`src/rtl/seq_mult_param.sv`:
```
// seq_mult_param
// Parametrised sequential shift-add multiplier. The control FSM and the
// datapath live in one block. Operands are converted to magnitudes when
// accepted, multiplied unsigned one bit per clock, and the sign is applied
// once when the result is written.
//
// Ports:
//   clk        rising-edge clock
//   rst        asynchronous, active-high reset
//   start      level request, accepted only in IDLE
//   abort      synchronous cancel, higher priority than start
//   is_signed  1 = two's-complement operands, sampled at accept
//   a, b       multiplicand / multiplier, sampled at accept
//   busy       high while iterating (RUN)
//   done       high while the result is being presented (DONE)
//   product    result register, written only on entry to DONE
//   cycles     iteration count of the last completed operation
module seq_mult_param #(
   parameter int WIDTH      = 8,
   parameter int EARLY_TERM = 1,
   parameter int CW         = $clog2(WIDTH + 1)
) (
   input  logic                 clk,
   input  logic                 rst,
   input  logic                 start,
   input  logic                 abort,
   input  logic                 is_signed,
   input  logic [WIDTH-1:0]     a,
   input  logic [WIDTH-1:0]     b,
   output logic                 busy,
   output logic                 done,
   output logic [2*WIDTH-1:0]   product,
   output logic [CW-1:0]        cycles
);

   localparam logic [1:0] S_IDLE = 2'd0;
   localparam logic [1:0] S_RUN  = 2'd1;
   localparam logic [1:0] S_DONE = 2'd2;

   localparam logic [CW-1:0] ITER_MAX = CW'(WIDTH);

   logic [1:0]         r_state;
   logic [2*WIDTH-1:0] r_ma;
   logic [WIDTH-1:0]   r_mb;
   logic [2*WIDTH-1:0] r_acc;
   logic [CW-1:0]      r_iter;
   logic               r_neg;
   logic [2*WIDTH-1:0] r_product;
   logic [CW-1:0]      r_cycles;

   logic [WIDTH-1:0]   w_aMag;
   logic [WIDTH-1:0]   w_bMag;
   logic               w_term;
   logic [2*WIDTH-1:0] w_accNext;
   logic [2*WIDTH-1:0] w_result;

   // Operand magnitudes. Negating the most negative value wraps to
   // 2^(WIDTH-1), which is exactly its magnitude as an unsigned number.
   always_comb begin
      w_aMag = a;
      w_bMag = b;
      if (is_signed && a[WIDTH-1]) begin
         w_aMag = -a;
      end
      if (is_signed && b[WIDTH-1]) begin
         w_bMag = -b;
      end
   end

   // Termination test, partial-product accumulation and the signed result.
   // With early termination the loop ends as soon as no multiplier bits
   // remain; otherwise it always runs a full WIDTH iterations.
   always_comb begin
      w_term    = (EARLY_TERM != 0) ? (r_mb == '0) : (r_iter == ITER_MAX);
      w_accNext = r_mb[0] ? (r_acc + r_ma) : r_acc;
      w_result  = r_neg ? -r_acc : r_acc;
   end

   // Control FSM and datapath registers. product and cycles are written
   // only on the RUN->DONE transition so the previous result stays
   // readable while a new operation is in progress or after an abort.
   always_ff @(posedge clk or posedge rst) begin
      if (rst) begin
         r_state   <= S_IDLE;
         r_ma      <= '0;
         r_mb      <= '0;
         r_acc     <= '0;
         r_iter    <= '0;
         r_neg     <= 1'b0;
         r_product <= '0;
         r_cycles  <= '0;
      end else begin
         case (r_state)
            S_IDLE: begin
               if (!abort && start) begin
                  r_ma    <= {{WIDTH{1'b0}}, w_aMag};
                  r_mb    <= w_bMag;
                  r_acc   <= '0;
                  r_iter  <= '0;
                  r_neg   <= is_signed & (a[WIDTH-1] ^ b[WIDTH-1]);
                  r_state <= S_RUN;
               end
            end
            S_RUN: begin
               if (abort) begin
                  r_state <= S_IDLE;
               end else if (w_term) begin
                  r_product <= w_result;
                  r_cycles  <= r_iter;
                  r_state   <= S_DONE;
               end else begin
                  r_acc  <= w_accNext;
                  r_ma   <= r_ma << 1;
                  r_mb   <= r_mb >> 1;
                  r_iter <= r_iter + CW'(1);
               end
            end
            S_DONE: begin
               if (abort || !start) begin
                  r_state <= S_IDLE;
               end
            end
            default: begin
               r_state <= S_IDLE;
            end
         endcase
      end
   end

   // Moore outputs straight from the state and result registers.
   always_comb begin
      busy    = (r_state == S_RUN);
      done    = (r_state == S_DONE);
      product = r_product;
      cycles  = r_cycles;
   end

endmodule

```
`config.mk`:
```
export PLATFORM = ihp-sg13g2
export DESIGN_NAME = seq_mult_param
export DESIGN_NICKNAME = d
export VERILOG_FILES = /design/src/rtl/seq_mult_param.sv
export SDC_FILE = /design/constraint.sdc
export NUM_CORES = 1
export LEC_CHECK = 0
export ABC_AREA = 0
export BUFFER_PORTS_ARGS = -buffer_cell sg13g2_buf_2
export CORE_MARGIN = 17
export CORE_UTILIZATION = 45
export CTS_BUF_LIST = sg13g2_buf_4
export CTS_CLUSTER_DIAMETER = 50
export DETAILED_ROUTE_END_ITERATION = 10
export GPL_ROUTABILITY_DRIVEN = 0
export SYNTH_ARGS = -nofsm -noshare
export SYNTH_HDL_FRONTEND = slang
export SYNTH_SLANG_ARGS = --single-unit
```
`constraint.sdc`:
```
create_clock -name clk -period 4.55 [get_ports clk]
set_input_delay 0.91 -clock clk [delete_from_list [all_inputs] [get_ports clk]]
set_output_delay 0.91 -clock clk [all_outputs]
set_load 0.01 [all_outputs]
```
`ihp-sg13g2_excerpts/config.mk`:
```
# Excerpt of ihp-sg13g2/config.mk
# The design's config.mk overrides what is set with ?=.
export DONT_USE_CELLS += \
sg13g2_lgcp_1 \
sg13g2_sighold \
sg13g2_slgcp_1 \
sg13g2_dfrbp_2
export MIN_ROUTING_LAYER    ?= Metal2
export MAX_ROUTING_LAYER    ?= Metal5
```
`ihp-sg13g2_excerpts/tech.lef`:
```
# Excerpt of ihp-sg13g2/lef/sg13g2_tech.lef
LAYER Metal1
  TYPE ROUTING ;
  DIRECTION HORIZONTAL ;
  PITCH 0.42 ;
  WIDTH 0.16 ;
END Metal1
LAYER Metal2
  TYPE ROUTING ;
  DIRECTION VERTICAL ;
  PITCH 0.48 ;
  WIDTH 0.20 ;
END Metal2
LAYER Metal3
  TYPE ROUTING ;
  DIRECTION HORIZONTAL ;
  PITCH 0.42 ;
  WIDTH 0.20 ;
END Metal3
LAYER Metal4
  TYPE ROUTING ;
  DIRECTION VERTICAL ;
  PITCH 0.48 ;
  WIDTH 0.20 ;
END Metal4
LAYER Metal5
  TYPE ROUTING ;
  DIRECTION HORIZONTAL ;
  PITCH 0.42 ;
  WIDTH 0.20 ;
END Metal5
# Excerpt of ihp-sg13g2/lef/sg13g2_stdcell.lef
SITE CoreSite
  CLASS CORE ;
  SIZE 0.48 BY 3.78 ;
END CoreSite
```
`ihp-sg13g2_excerpts/setRC.tcl`:
```
# Excerpt of ihp-sg13g2/setRC.tcl
# Resistance in kohm and capacitance in pF, per um of wire. Final timing uses extracted values instead.
set_layer_rc -layer Metal2 -resistance 2.53519E-03 -capacitance 1.69121E-04
set_layer_rc -layer Metal3 -resistance 1.54329E-03 -capacitance 1.82832E-04
set_layer_rc -layer Metal4 -resistance 6.31424E-04 -capacitance 1.66454E-04
set_layer_rc -layer Metal5 -resistance 6.84051E-04 -capacitance 8.57431E-05
set_wire_rc -signal -resistance 2.07259E-03 -capacitance 1.73072E-04
set_wire_rc -clock -resistance 2.48603E-03 -capacitance 1.44812E-04
```
`ihp-sg13g2_excerpts/cells.lib`:
```
/* An excerpt, not the whole library; the values are those that the flow read. It holds, for a
   selection of cell families, the type with the most total area after synthesis of the first run.
   It also covers part of the worst setup path after layout of the first run. Some of that path's
   arcs have their delay table, with only the index points near the path's slews and loads. Of an
   arc's conditions, only those that set its delay on the path are kept. The other tables are
   samples, cut to their first index points. Everything else is left out. */
/* ihp-sg13g2/lib/sg13g2_stdcell_typ_1p20V_25C.lib */
library (sg13g2_stdcell_typ_1p20V_25C) {
  delay_model : table_lookup;
  capacitive_load_unit (1,pf);
  leakage_power_unit : "1pW";
  time_unit : "1ns";
  voltage_unit : "1V";
  input_threshold_pct_fall : 50;
  input_threshold_pct_rise : 50;
  nom_temperature : 25;
  nom_voltage : 1.2;
  output_threshold_pct_fall : 50;
  output_threshold_pct_rise : 50;
  slew_lower_threshold_pct_fall : 20;
  slew_lower_threshold_pct_rise : 20;
  slew_upper_threshold_pct_fall : 80;
  slew_upper_threshold_pct_rise : 80;
  operating_conditions (sg13g2_stdcell_typ_1p20V_25C) {
    process : 1;
    temperature : 25;
    voltage : 1.2;
  }
  lu_table_template (TIMING_DELAY_7x7ds1) {
    variable_1 : input_net_transition;
    variable_2 : total_output_net_capacitance;
  }
  power_lut_template (passive_POWER_7x1ds1) {
    variable_1 : input_transition_time;
  }
  cell (sg13g2_a21oi_1) {
    area : 9.072;
    cell_leakage_power : 114.477;
    pin (Y) {
      direction : "output";
      function : "!((A1*A2)+B1)";
    }
    pin (A1) {
      direction : "input";
      capacitance : 0.00301392;
      rise_capacitance : 0.00298592;
      fall_capacitance : 0.00304192;
    }
    pin (A2) {
      direction : "input";
      capacitance : 0.00304949;
      rise_capacitance : 0.00309582;
      fall_capacitance : 0.00300316;
    }
    pin (B1) {
      direction : "input";
      capacitance : 0.00287829;
      rise_capacitance : 0.0029488;
      fall_capacitance : 0.00280779;
    }
  }
  cell (sg13g2_buf_2) {
    area : 9.072;
    pin (X) {
      direction : "output";
      function : "A";
      timing () {
        related_pin : "A";
        timing_sense : positive_unate;
        timing_type : combinational;
        cell_fall (TIMING_DELAY_7x7ds1) {
          index_1 ("0.0186, 0.0966");
          index_2 ("0.001, 0.0468");
          values ( \
            "0.0610477, 0.122568", \
            "0.0973287, 0.160149" \
          );
        }
      }
    }
    pin (A) {
      direction : "input";
      capacitance : 0.00261926;
      rise_capacitance : 0.002663;
      fall_capacitance : 0.00257552;
    }
  }
  cell (sg13g2_dfrbpq_1) {
    area : 48.9888;
    cell_leakage_power : 510.516;
    pin (Q) {
      direction : "output";
      function : "IQ";
    }
    pin (CLK) {
      direction : "input";
      capacitance : 0.00276968;
      rise_capacitance : 0.00296935;
      fall_capacitance : 0.00253673;
      internal_power () {
        rise_power (passive_POWER_7x1ds1) {
          index_1 ("0.0186, 0.0966");
          values ( \
            "0.0110468, 0.0106605" \
          );
        }
      }
    }
    pin (D) {
      direction : "input";
      capacitance : 0.00141962;
      rise_capacitance : 0.00140953;
      fall_capacitance : 0.00142972;
    }
    pin (RESET_B) {
      direction : "input";
      capacitance : 0.00508666;
      rise_capacitance : 0.00509659;
      fall_capacitance : 0.00507838;
    }
    ff (IQ,IQN) {
      clear : "RESET_B'";
      clocked_on : "CLK";
      next_state : "D";
    }
  }
  cell (sg13g2_inv_1) {
    area : 5.4432;
    pin (Y) {
      direction : "output";
      function : "!(A)";
      timing () {
        related_pin : "A";
        timing_sense : negative_unate;
        timing_type : combinational;
        cell_rise (TIMING_DELAY_7x7ds1) {
          index_1 ("0.0186, 0.0966");
          index_2 ("0.001, 0.0234, 0.039, 0.0648");
          values ( \
            "0.0205647, 0.0848969, 0.128137, 0.199515", \
            "0.0398334, 0.127379, 0.172342, 0.243951" \
          );
        }
      }
    }
    pin (A) {
      direction : "input";
      capacitance : 0.00286745;
      rise_capacitance : 0.0029192;
      fall_capacitance : 0.00281571;
    }
  }
  cell (sg13g2_nand2_1) {
    area : 7.2576;
    pin (Y) {
      direction : "output";
      function : "!(A*B)";
      timing () {
        related_pin : "A";
        timing_sense : negative_unate;
        timing_type : combinational;
        cell_fall (TIMING_DELAY_7x7ds1) {
          index_1 ("0.0966, 0.174");
          index_2 ("0.001, 0.0234");
          values ( \
            "0.0529312, 0.165599", \
            "0.0657727, 0.201198" \
          );
        }
      }
    }
    pin (A) {
      direction : "input";
      capacitance : 0.00288593;
      rise_capacitance : 0.00292764;
      fall_capacitance : 0.00284422;
    }
    pin (B) {
      direction : "input";
      capacitance : 0.00297812;
      rise_capacitance : 0.00309603;
      fall_capacitance : 0.0028602;
    }
  }
  cell (sg13g2_nor2_1) {
    area : 7.2576;
    cell_leakage_power : 82.9235;
    pin (Y) {
      direction : "output";
      function : "!(A+B)";
    }
    pin (A) {
      direction : "input";
      capacitance : 0.00304068;
      rise_capacitance : 0.00301218;
      fall_capacitance : 0.00306918;
    }
    pin (B) {
      direction : "input";
      capacitance : 0.00291906;
      rise_capacitance : 0.00299277;
      fall_capacitance : 0.00284534;
    }
  }
  cell (sg13g2_o21ai_1) {
    area : 9.072;
    cell_leakage_power : 126.64;
    pin (Y) {
      direction : "output";
      function : "!((A1+A2)*B1)";
      timing () {
        related_pin : "B1";
        timing_sense : negative_unate;
        timing_type : combinational;
        when : "(!A1 * A2)";
        cell_rise (TIMING_DELAY_7x7ds1) {
          index_1 ("0.0186, 0.0966");
          index_2 ("0.001, 0.0234");
          values ( \
            "0.0262113, 0.103863", \
            "0.049992, 0.147256" \
          );
        }
        cell_fall (TIMING_DELAY_7x7ds1) {
          index_1 ("0.0966, 0.174");
          index_2 ("0.001, 0.0234");
          values ( \
            "0.0513187, 0.164905", \
            "0.0623565, 0.198658" \
          );
        }
      }
    }
    pin (A1) {
      direction : "input";
      capacitance : 0.00337155;
      rise_capacitance : 0.00346418;
      fall_capacitance : 0.00327892;
    }
    pin (A2) {
      direction : "input";
      capacitance : 0.0033406;
      rise_capacitance : 0.00352754;
      fall_capacitance : 0.00315366;
    }
    pin (B1) {
      direction : "input";
      capacitance : 0.00320963;
      rise_capacitance : 0.00329962;
      fall_capacitance : 0.00311964;
    }
  }
  cell (sg13g2_or4_1) {
    area : 14.5152;
    pin (X) {
      direction : "output";
      function : "(A+B+C+D)";
      timing () {
        related_pin : "C";
        timing_sense : positive_unate;
        timing_type : combinational;
        cell_fall (TIMING_DELAY_7x7ds1) {
          index_1 ("0.0186, 0.0966, 0.174");
          index_2 ("0.001, 0.0234, 0.039");
          values ( \
            "0.166238, 0.252877, 0.294672", \
            "0.191865, 0.279143, 0.320768", \
            "0.213231, 0.301363, 0.343039" \
          );
        }
      }
    }
    pin (A) {
      direction : "input";
      capacitance : 0.00258785;
      rise_capacitance : 0.00260102;
      fall_capacitance : 0.00257468;
    }
    pin (B) {
      direction : "input";
      capacitance : 0.00249715;
      rise_capacitance : 0.00253225;
      fall_capacitance : 0.00246206;
    }
    pin (C) {
      direction : "input";
      capacitance : 0.00246439;
      rise_capacitance : 0.00251537;
      fall_capacitance : 0.00241342;
    }
    pin (D) {
      direction : "input";
      capacitance : 0.00238229;
      rise_capacitance : 0.00248657;
      fall_capacitance : 0.00227801;
    }
  }
  cell (sg13g2_xnor2_1) {
    area : 14.5152;
    cell_leakage_power : 194.767;
    pin (Y) {
      direction : "output";
      function : "!(A^B)";
    }
    pin (A) {
      direction : "input";
      capacitance : 0.00562179;
      rise_capacitance : 0.00565498;
      fall_capacitance : 0.0055886;
    }
    pin (B) {
      direction : "input";
      capacitance : 0.00508831;
      rise_capacitance : 0.00510961;
      fall_capacitance : 0.00506701;
    }
  }
}
```
# Cells and area after synthesis of the first run, for the excerpt's cell types
# cell n area_um2
set synth_cell_usage {}
lappend synth_cell_usage {dfrbpq_1 67 3282.2}
lappend synth_cell_usage {o21ai_1 73 662.3}
lappend synth_cell_usage {xnor2_1 29 420.9}
lappend synth_cell_usage {a21oi_1 33 299.4}
lappend synth_cell_usage {nor2_1 40 290.3}
lappend synth_cell_usage {nand2_1 38 275.8}
lappend synth_cell_usage {inv_1 30 163.3}
lappend synth_cell_usage {or4_1 3 43.5}
lappend synth_cell_usage {buf_2 2 18.1}
lappend synth_cell_usage {{types not in the excerpt (25)} 169 2024.6}
lappend synth_cell_usage {{all cells} 484 7480.5}

# Worst setup path after layout of the first run, arc by arc
# Extracted parasitics: loads include the wires, and delays are computed at the effective capacitance, not at the whole load.
dict set report layout_path_start {
  kind {input to register}
  input_arrival_ns 0.9100
}
# cell arc edges input_wire_delay_ns input_transition_ns fanout output_load_pF arc_delay_ns out_arrival_ns
set layout_arcs {}
lappend layout_arcs {buf_2 {A to X} {fall to fall} 0.0000 0.0001 5 0.0195 0.0770 0.9870}
lappend layout_arcs {or4_1 {C to X} {fall to fall} 0.0001 0.0410 4 0.0152 0.2285 1.2156}
lappend layout_arcs {o21ai_1 {B1 to Y} {fall to rise} 0.0001 0.0815 3 0.0140 0.0996 1.3153}
lappend layout_arcs {nand2_1 {A to Y} {rise to fall} 0.0001 0.1732 2 0.0065 0.0986 1.4140}
lappend layout_arcs {inv_1 {A to Y} {fall to rise} 0.0001 0.0723 8 0.0307 0.1349 1.5490}
lappend layout_arcs {buf_1 {A to X} {rise to rise} 0.0002 0.1327 6 0.0225 0.1565 1.7057}
lappend layout_arcs {buf_1 {A to X} {rise to rise} 0.0002 0.0996 5 0.0197 0.1389 1.8448}
lappend layout_arcs {buf_1 {A to X} {rise to rise} 0.0002 0.0883 8 0.0394 0.1900 2.0350}
lappend layout_arcs {o21ai_1 {B1 to Y} {rise to fall} 0.0008 0.1658 1 0.0056 0.0886 2.1244}
lappend layout_arcs {o21ai_1 {B1 to Y} {fall to rise} 0.0001 0.0676 1 0.0061 0.0618 2.1863}
lappend layout_arcs {o21ai_1 {B1 to Y} {rise to fall} 0.0000 0.1063 1 0.0016 0.0559 2.2422}
dict set report layout_capture {
  arrival_time_ns 2.2422
  required_time_ns 4.7044
  slack_ns 2.4622
}

==> impl_metrics.ini, run 1 <==
[outcome]
outcome = complete, but fails checks
violations = max-fanout violations

[clocking]
cts_buffers = 17
post-cts-setup-buffers = 0
clkTransAtPathRegs_ns = 0.04
cts_hold_buf = 0
cts_buffer_depth = 2
cts.sink_count = 67
cts_tree = built
htree_levels = 4
root_buffer = buf_4
clk_latency_ns = 0.28
cts.repair.resized = 0

[floorplan]
num_rows = 33
core_area_um2 = 16000
die-area_um2 = 26500
ios = 43
taps = 0
die_h_um = 163
die_w_um = 163
start_util_pct = 46.6

[yosys]
synth.avg_cell_area_um2 = 15.5
ys_types = 34
ys_seq_area_share_pct = 43.9
synth_top_area_cell = dfrbpq_1
syn-cell-area_um2 = 7480
synth_top_area_share_pct = 43.9
synth_common_cells = 73 x o21ai_1, 67 x dfrbpq_1, 40 x nor2_1, 38 x nand2_1, 33 x a21oi_1
synth.most_common_cell = o21ai_1
synth-seq-cells = 67
synthCells = 484
yosys_warnings = 1
synthesis.nets = 505
synthTopCellsByArea = dfrbpq_1 44%, o21ai_1 8.9%, xnor2_1 5.6%
ys.flop_type = dfrbpq_1

[route]
drt_iter0_drc = 204
drtPass1Iterations = 4
drc = 0
vias = 3337
drt-total-wl_mm = 12.1
wl_per_cell_um = 21.7
postRouteAntennaNets = 0
drt-vias-per-instance = 5.97

[pwr]
max-vdd-ir-drop_v = 0.00181
leakagePower_nw = 537
p_per_area_nw_per_um2 = 212

[timing]
setup_viol = 0
max_freq_mhz = 479
skew_ns = 0.00819
slew_viol_final = 0
drv_fanout = 1
worstMarginPinSlew_ns = 0.337
rsz0062_at_grt = false
fin_crit_sh_pct = 45.9
fin_tns_setup_ns = 0
hold_viol = 0
slew_headroom_pct = 86.5
setup_ws_ns = 2.46
finalCriticalPeriod_ns = 2.09

[grt]
antenna_found_initial = 0
grt_pass1_vias = 3471
grt_usage_pct = 6.55
grt_max_degree = 17
grt_first_pass_wirelength_mm = 20.4
grt.overflow.total = 0

[min_path]
hold_path.class = flop to flop
hold_depth = 2
worstHoldStart = product[14]
hold_end = product[14]

[setup_path]
cp_max_fo = 8
worst_r2r_path_depth = 10
start_kind = input pin
worst-r2r-setup-slack_ns = 2.58
end_kind = flop
critical_path_arrival_ns = 2.24
reg2reg_to = product[3]
critPathRequiredTime_ns = 4.70
worstSetupPathType = input pin to flop
r2r-start = r_state[0]

[finish]
synthToLayoutAreaGrowth_pct = 6.91
seqCellArea_um2 = 3280
nets = 569
diodes = 0
final.fill_count = 954
multi_input_area_um2 = 3580
drive_above_1_share_pct = 11.8

[placement]
port-buffer-count = 42
dp_slack_ns = 2.19
hpwl_mm = 9.63

[run]
drv_cap = 0
## kinds of logic after synthesis
group           after synthesis  share of synthesized area (%)
buf+inv                      65                           8.30
xor+xnor                     45                           8.73
compound gates              128                           16.5
flops                        67                           43.9
simple gates                169                           20.2
mux                          10                           2.43
## cell type report
class | instances | share of cell area (%)
inverter | 30 | 2.04
timing repair buffer | 80 | 8.21
sequential | 67 | 41.0
clock inverter | 13 | 0.885
clock buffer | 17 | 3.09
multi-input combinational | 352 | 44.7
## cells in the final DEF (no fill, tap or decap), types with 5 or more instances in the layout
master / instances
mux2_1: 10
a21o_1: 10
dfrbpq_1: 67
nand3_1: 26
or3_1: 7
xor2_1: 16
nor3_1: 12
nand2_1: 38
a21oi_1: 33
nor4_1: 5
nor2b_1: 5
buf_4: 17
nor2_1: 40
xnor2_1: 29
or2_1: 8
nand2b_1: 7
inv_1: 43
o21ai_1: 73
buf_2: 42
a22oi_1: 8
buf_1: 38
## stage by stage
stage               hold slack (ns)  utilization, %  cells  area, um^2  total power [W]
floorplan                     0.277               -    484        7480          0.00137
CTS                           0.305            49.8    559        8000          0.00171
global placement              0.290            47.9    529        7680          0.00141
detailed placement            0.292            47.9    529        7680          0.00142
finish                        0.303            49.8    559        8000          0.00169
global route                  0.321            49.8    559        8000          0.00180
## report_power, final
group	total [W]	internal [W]	switching, W
Clock	0.000286	0.000144	0.000141
Combinational	0.000370	0.000166	0.000204
Sequential	0.00104	0.000949	0.0000872
Total	0.00169	0.00126	0.000432
## worst max-delay path by stage
stage                     start         to  slack [ns]  depth (start not counted)
final                     abort    r_ma[6]        2.46                         11
after global routing      abort    r_ma[6]        2.31                         11
after CTS                 abort    r_ma[6]        2.49                         11
after detailed placement  abort    r_ma[6]        2.19                         11
after global placement    abort    r_ma[6]        2.30                         11
after floorplan             rst  cycles[0]        2.26                          1
## routing by layer
metal	wire (um)	vias up	part of all wire, %	global-route usage, %
Metal3	5640	41	46	11.1
Metal4	173	0	1.4	0
Metal1	-	1842	-	-
Metal5	0	-	0	0
Metal2	6320	1454	52	15.6
## state kept, by name, summed over array words and instances (netlist names)
| register | flops |
|---|---|
| r_state | 2 |
| r_iter | 4 |
| cycles | 4 |
| r_neg | 1 |
| product | 16 |
| r_acc | 16 |
| r_mb | 8 |
| r_ma | 16 |
## critical path: stages
cell	delay, ns
buf_2	0.08
or4_1	0.23
o21ai_1	0.10
nand2_1	0.10
inv_1	0.13
buf_1	0.16
buf_1	0.14
buf_1	0.19
o21ai_1	0.09
o21ai_1	0.06
o21ai_1	0.06
Power figures use the tool's default switching activity.
==> run 2: changes to the inputs <==
--- a/config.mk
+++ b/config.mk
@@ -5,7 +5,7 @@
 export SDC_FILE = /design/constraint.sdc
 export NUM_CORES = 1
 export LEC_CHECK = 0
-export ABC_AREA = 0
+export ABC_AREA = 1
 export BUFFER_PORTS_ARGS = -buffer_cell sg13g2_buf_2
 export CORE_MARGIN = 17
 export CORE_UTILIZATION = 45
@@ -13,6 +13,7 @@
 export CTS_CLUSTER_DIAMETER = 50
 export DETAILED_ROUTE_END_ITERATION = 10
 export GPL_ROUTABILITY_DRIVEN = 0
+export PLACE_DENSITY = 0.67
 export SYNTH_ARGS = -nofsm -noshare
 export SYNTH_HDL_FRONTEND = slang
 export SYNTH_SLANG_ARGS = --single-unit
==> constraint.sdc (replaced) <==
create_clock -name clk -period 1.9 [get_ports clk]
set_input_delay 0.38 -clock clk [delete_from_list [all_inputs] [get_ports clk]]
set_output_delay 0.38 -clock clk [all_outputs]
set_load 0.01 [all_outputs]
==> run 2 against run 1 <==
Against the previous run:
- the run still ends with max-fanout violations unresolved
- sequential share of layout area is 0.78 points higher
- first-iteration DRC count down 2.0%
- clock skew rose by 0.0023 ns
- die area fell by 6.6%
- clock power up 150%
- sequential cell count unchanged
==> impl_metrics.ini, run 2 <==
[timing]
holdWs_ns = 0.278
slew_viol_final = 0
rsz0062_at_grt = true
slew_headroom_pct = 84.9
setup_viol = 0
fin_crit_sh_pct = 95.7
hold_viol = 0
skew_ns = 0.0105
max_freq_mhz = 550
drv_fanout = 1
worstMarginPinSlew_ns = 0.379
finalCriticalPeriod_ns = 1.82

[floorplan]
core_area_um2 = 14900
num_rows = 32
start_util_pct = 46.1
ios = 43
taps = 0
die_h_um = 157
die-area_um2 = 24800
die_w_um = 157

[outcome]
violations = max-fanout violations
outcome = complete, but fails checks

[pwr]
leakagePower_nw = 467
netSwitchingPower_w = 0.00134
swShare_pct = 28.1
power_frac_comb_pct = 28.2
seq_power_share_pct = 57.1
p_int_w = 0.00343
clockPowerShare_pct = 14.8
max-vdd-ir-drop_v = 0.00741
p_per_area_nw_per_um2 = 606

[yosys]
syn-cell-area_um2 = 6860
synthesis.nets = 501
synth.most_common_cell = nand2_1
yosys-mux-area-fraction_pct = 0.529
synth_top_area_cell = dfrbpq_1
synth_xor_area_share_pct = 6.14
ys_seq_area_share_pct = 47.9
yosys.area_share.simple_pct = 25.0
synth_comb_area_leader = simple AND/OR/NAND/NOR gates
synth_top_area_share_pct = 47.9
synth_common_cells = 109 x nand2_1, 68 x o21ai_1, 67 x dfrbpq_1, 62 x inv_1, 26 x nand3_1
synth_compound_area_share_pct = 13.0
yosys_warnings = 1
ys_types = 28
synthCells = 480
synth-seq-cells = 67
synthTopCellsByArea = dfrbpq_1 48%, nand2_1 12%, o21ai_1 9.0%
ys.flop_type = dfrbpq_1
synth.avg_cell_area_um2 = 14.3

[route]
vias = 3294
drt-total-wl_mm = 12.3
drt_iter0_drc = 200
postRouteAntennaNets = 0
drtPass1Iterations = 4
drc = 0
drt-vias-per-instance = 5.55
wl_per_cell_um = 20.8

[setup_path]
worstSetupPathDepth = 15
crit_family = compound AO/OA/AOI/OAI gates
cp_max_fo = 4
worst_r2r_path_depth = 15
reg2reg_to = product[15]
worstSetupStartpoint = r_acc[2]
critical_path_arrival_ns = 1.97
critPathRequiredTime_ns = 2.05
start_kind = flop
cp-endpoint = product[15]
worst-r2r-setup-slack_ns = 0.08
crit_chain = inv_4 -> nand3_1 -> nand2b_2 -> nor2_2 -> nand2_2 -> nor2_2 -> nand3_1 -> o21ai_1 -> o21ai_1 -> a21oi_2 -> o21ai_1 -> o21ai_1 -> o21ai_1 -> xnor2_1 -> o21ai_1
cp_num_buf_inv = 1
end_kind = flop
crit_top_cell = o21ai_1
cp_slowest_stage_delay_ns = 0.22
crit_slowest_cell = dfrbpq_2
worstSetupPathType = flop to flop
r2r-start = r_acc[2]

[clocking]
clkTransAtPathRegs_ns = 0.04
cts_hold_buf = 0
cts.sink_count = 67
cts_buffers = 17
root_buffer = buf_4
cts_tree = built
htree_levels = 4
cts_buffer_depth = 2
clk_latency_ns = 0.30

[min_path]
hold_depth = 3
hold_path.class = input pin to flop

[grt]
grt_max_degree = 17
grt.overflow.total = 0
grt_pass1_vias = 3452
antenna_found_initial = 0
grt_first_pass_wirelength_mm = 20.3
grt_usage_pct = 7.16

[finish]
most-common-layout-cells = 107 x nand2_1, 75 x inv_1, 68 x o21ai_1, 64 x dfrbpq_1, 52 x buf_1
drive_above_1_share_pct = 15.5
synthToLayoutAreaGrowth_pct = 14.7
utilization_pct = 52.9
layout_commonest_cell = nand2_1
diodes = 0
nets = 604

[run]
drv_cap = 0

[placement]
hpwl_mm = 9.45
port-buffer-count = 42
[run 2: power groups by stage]
stage               clock network (W)  registers [W]  logic [W]
floorplan                           0        0.00270   0.000906
global placement                    0        0.00273    0.00122
detailed placement                  0        0.00274    0.00124
CTS                          0.000720        0.00271    0.00125
global route                 0.000787        0.00276    0.00153
finish                       0.000703        0.00272    0.00134
[run 2: cells by family (layout without fill, tap and decap cells)]
family                 Yosys count  after routing
AND/OR/NAND/NOR                207            207
AO/OA/AOI/OAI                   95             95
buffers and inverters           80            194
XOR/XNOR                        29             29
multiplexers                     2              2
flip-flops                      67             67
[run 2: repair_timing]
item | in CTS | in global routing
pin swaps | 1 | 7
endpoints found under the setup margin | 1 | 4
resized for setup | 0 | 6
hold endpoints to repair | 0 | 0
setup buffers | 1 | 21
[run 2: per-layer routing]
metal / wire (um) / part of all wire [%] / GRT usage [%] / vias up
Metal5: 0 / 0 / 0 / -
Metal4: 269 / 2.2 / 0 / 0
Metal3: 5400 / 44 / 11.4 / 44
Metal2: 6660 / 54 / 17.9 / 1435
Metal1: - / - / - / 1815
[run 2: worst min path at each step]
| stage | start | slack [ns] | endpoint |
|---|---|---|---|
| after global routing | a[7] | 0.23 | r_ma[7] |
| after CTS | a[7] | 0.27 | r_ma[7] |
| after floorplan | r_ma[15] | 0.28 | r_ma[15] |
| after detailed placement | product[11] | 0.28 | product[11] |
| after global placement | product[10] | 0.28 | product[10] |
| final | a[7] | 0.28 | r_ma[7] |
[run 2: area by class of cell]
cell class	count	area, um^2
clock buffer	17	247
clock inverter	13	70.8
fill	894	7000
inverter	66	392
multi-input combinational	333	3070
sequential	67	3290
timing repair buffer	98	795
[run 2: stage by stage]
stage	setup TNS [ns]	total power, W	worst slack, ns	instances	cell area, um^2
CTS	0	0.00469	0.0343	573	7690
global route	-0.346	0.00507	-0.0974	594	7860
finish	0	0.00476	0.0824	594	7860
detailed placement	0	0.00398	0.00519	542	7370
global placement	0	0.00394	0.0377	542	7370
floorplan	0	0.00361	0.141	480	6860
[run 2: worst register-to-register path, stage by stage (launching register included)]
cell,delay [ns]
dfrbpq_2,0.22
inv_4,0.03
nand3_1,0.09
nand2b_2,0.13
nor2_2,0.07
nand2_2,0.07
nor2_2,0.08
nand3_1,0.11
o21ai_1,0.17
o21ai_1,0.13
a21oi_2,0.11
o21ai_1,0.08
o21ai_1,0.13
o21ai_1,0.08
xnor2_1,0.10
o21ai_1,0.08
==> run 3: changes to the inputs <==
--- a/config.mk
+++ b/config.mk
@@ -5,7 +5,7 @@
 export SDC_FILE = /design/constraint.sdc
 export NUM_CORES = 1
 export LEC_CHECK = 0
-export ABC_AREA = 1
+export ABC_AREA = 0
 export BUFFER_PORTS_ARGS = -buffer_cell sg13g2_buf_2
 export CORE_MARGIN = 17
 export CORE_UTILIZATION = 45
==> run 3 against run 2 <==
Against the previous run:
- the run still ends with max-fanout violations unresolved
- count of clock-buffer cells in the layout unchanged
- worst hold slack got worse by 0.030 ns
- clock skew increased by 0.0027 ns
- non-clock buffer count decreased by 1
- global-route usage increased by 0.063 points
- clock power decreased by 2%
- setup slack got worse by 0.029 ns
- routed wire length increased by 9.6%
- maximum frequency decreased by 1.6%
- critical endpoint is now r_acc[14]
- highest routed layer unchanged
==> impl_metrics.ini, run 3 (synthesis results as in run 1) <==
[placement]
port-buffer-count = 42
placed_cells = 540
hpwl_mm = 10.5

[pwr]
leakagePower_nw = 527
netSwitchingPower_w = 0.00108
swShare_pct = 26.2
seq_power_share_pct = 60.2
max-vdd-ir-drop_v = 0.0101
power_frac_comb_pct = 23.0
clockPowerShare_pct = 16.8
p_int_w = 0.00304
p_per_area_nw_per_um2 = 505

[setup_path]
r2r-start = r_acc[0]
end_kind = flop
critical_path_arrival_ns = 2.00
critPathRequiredTime_ns = 2.05
worst_r2r_path_depth = 10
reg2reg_to = r_acc[14]
worstSetupPathType = flop to flop
cp_max_fo = 8
worstSetupPathDepth = 10
start_kind = flop
crit_top_cell = nor3_2
cp-endpoint = r_acc[14]
cp_num_buf_inv = 0
worst-r2r-setup-slack_ns = 0.05
crit_chain = nand2_2 -> nor3_1 -> o21ai_1 -> a22oi_1 -> nor3_2 -> a221oi_1 -> nor4_2 -> nor3_2 -> mux2_1 -> nand4_1
worstSetupStartpoint = r_acc[0]
cp_slowest_stage_delay_ns = 0.31
crit_family = simple AND/OR/NAND/NOR gates
crit_slowest_cell = a221oi_1

[clocking]
root_buffer = buf_4
cts_buffer_depth = 2
clk_latency_ns = 0.29
cts_buffers = 17
htree_levels = 4
cts_tree = built
clkTransAtPathRegs_ns = 0.04
cts.sink_count = 67

[outcome]
outcome = complete, but fails checks
violations = max-fanout violations

[floorplan]
start_util_pct = 46.6
ios = 43
num_rows = 33
die_w_um = 163
die-area_um2 = 26500
die_h_um = 163
taps = 0
core_area_um2 = 16000

[route]
drc = 0
drtPass1Iterations = 4
wl_metal3_mm = 6.32
metal4RoutedLength_um = 380
postRouteAntennaNets = 0
wl_per_cell_um = 23.5
drt-vias-per-instance = 6.19
metal2_length_mm = 6.81
vias = 3567
drt_iter0_drc = 208
drt-total-wl_mm = 13.5

[timing]
slew_headroom_pct = 86.0
worstMarginPinSlew_ns = 0.350
hold_viol = 0
max_freq_mhz = 542
setup_viol = 0
finalCriticalPeriod_ns = 1.85
skew_ns = 0.0132
fin_crit_sh_pct = 97.2
slew_viol_final = 0
drv_fanout = 1

[finish]
most-common-layout-cells = 73 x o21ai_1, 66 x dfrbpq_1, 53 x buf_1, 43 x inv_1, 42 x buf_2
seqCellArea_um2 = 3280
multi_input_area_um2 = 3590
layout_commonest_cell = o21ai_1
diodes = 0
final_cells = 576
drive_above_1_share_pct = 12.2
synthToLayoutAreaGrowth_pct = 9.00
nets = 586
final.fill_count = 953
utilization_pct = 50.8

[min_path]
hold_path.class = input pin to flop

[run]
drv_cap = 0

[grt]
grt_usage_pct = 7.22
grt_max_degree = 17
antenna_found_initial = 0
grt_first_pass_wirelength_mm = 22.0
grt.overflow.total = 0
grt_pass1_vias = 3619
## run 3: cell type report
| class | count | share of cell area [%] |
|---|---|---|
| clock buffers | 17 | 3.03 |
| clock inverters | 13 | 0.868 |
| inverters | 30 | 2.00 |
| multi-input cells | 352 | 44.0 |
| flip-flops and latches | 67 | 40.3 |
| repair buffers | 97 | 9.86 |
## run 3: worst min-delay path by stage
| stage | startpoint | to | slack [ns] | cells after the start |
|---|---|---|---|---|
| after global placement | r_mb[4] | r_mb[3] | 0.29 | 2 |
| final | abort | r_state[1] | 0.25 | 2 |
| after floorplan | r_mb[4] | r_mb[3] | 0.28 | 2 |
| after global routing | abort | r_state[1] | 0.22 | 2 |
| after detailed placement | product[14] | product[14] | 0.29 | 2 |
| after CTS | abort | r_state[1] | 0.23 | 2 |
## run 3: stage by stage
| step | setup TNS (ns) | instance area [um^2] | hold WS, ns | setup slack (ns) | total power, W |
|---|---|---|---|---|---|
| final | 0 | 8150 | 0.248 | 0.0536 | 0.00411 |
| after floorplan | 0 | 7480 | 0.277 | 0.141 | 0.00328 |
| after CTS | 0 | 8100 | 0.228 | 0.0900 | 0.00413 |
| after global routing | -0.0223 | 8150 | 0.219 | -0.0129 | 0.00436 |
| after detailed placement | 0 | 7780 | 0.294 | 0.123 | 0.00343 |
| after global placement | 0 | 7780 | 0.291 | 0.169 | 0.00340 |
## run 3: power groups by stage
stage	clock (W)	combinational, W	sequential (W)
final	0.000691	0.000948	0.00248
after global routing	0.000771	0.00107	0.00251
after CTS	0.000712	0.000940	0.00248
after detailed placement	0	0.000935	0.00250
after global placement	0	0.000914	0.00248
after floorplan	0	0.000867	0.00241
## run 3: timing repair
| item | in CTS | in global routing |
|---|---|---|
| endpoints found under the hold margin | 0 | 0 |
| endpoints found under the setup margin | 0 | 3 |
| hold buffers | 0 | 0 |
| setup buffers | 0 | 6 |
| gates resized for setup | 0 | 2 |
## run 3: worst reg2reg max path, stage delays in order (launching register included)
cell	delay [ns]
dfrbpq_1	0.28
nand2_2	0.11
nor3_1	0.12
o21ai_1	0.13
a22oi_1	0.13
nor3_2	0.08
a221oi_1	0.31
nor4_2	0.14
nor3_2	0.14
mux2_1	0.15
nand4_1	0.12
## run 3: per-layer routing
metal | track usage, % | share of wire (%)
Metal5 | 0 | 0
Metal3 | 12.1 | 47
Metal2 | 17.4 | 50
Metal4 | 0 | 2.8
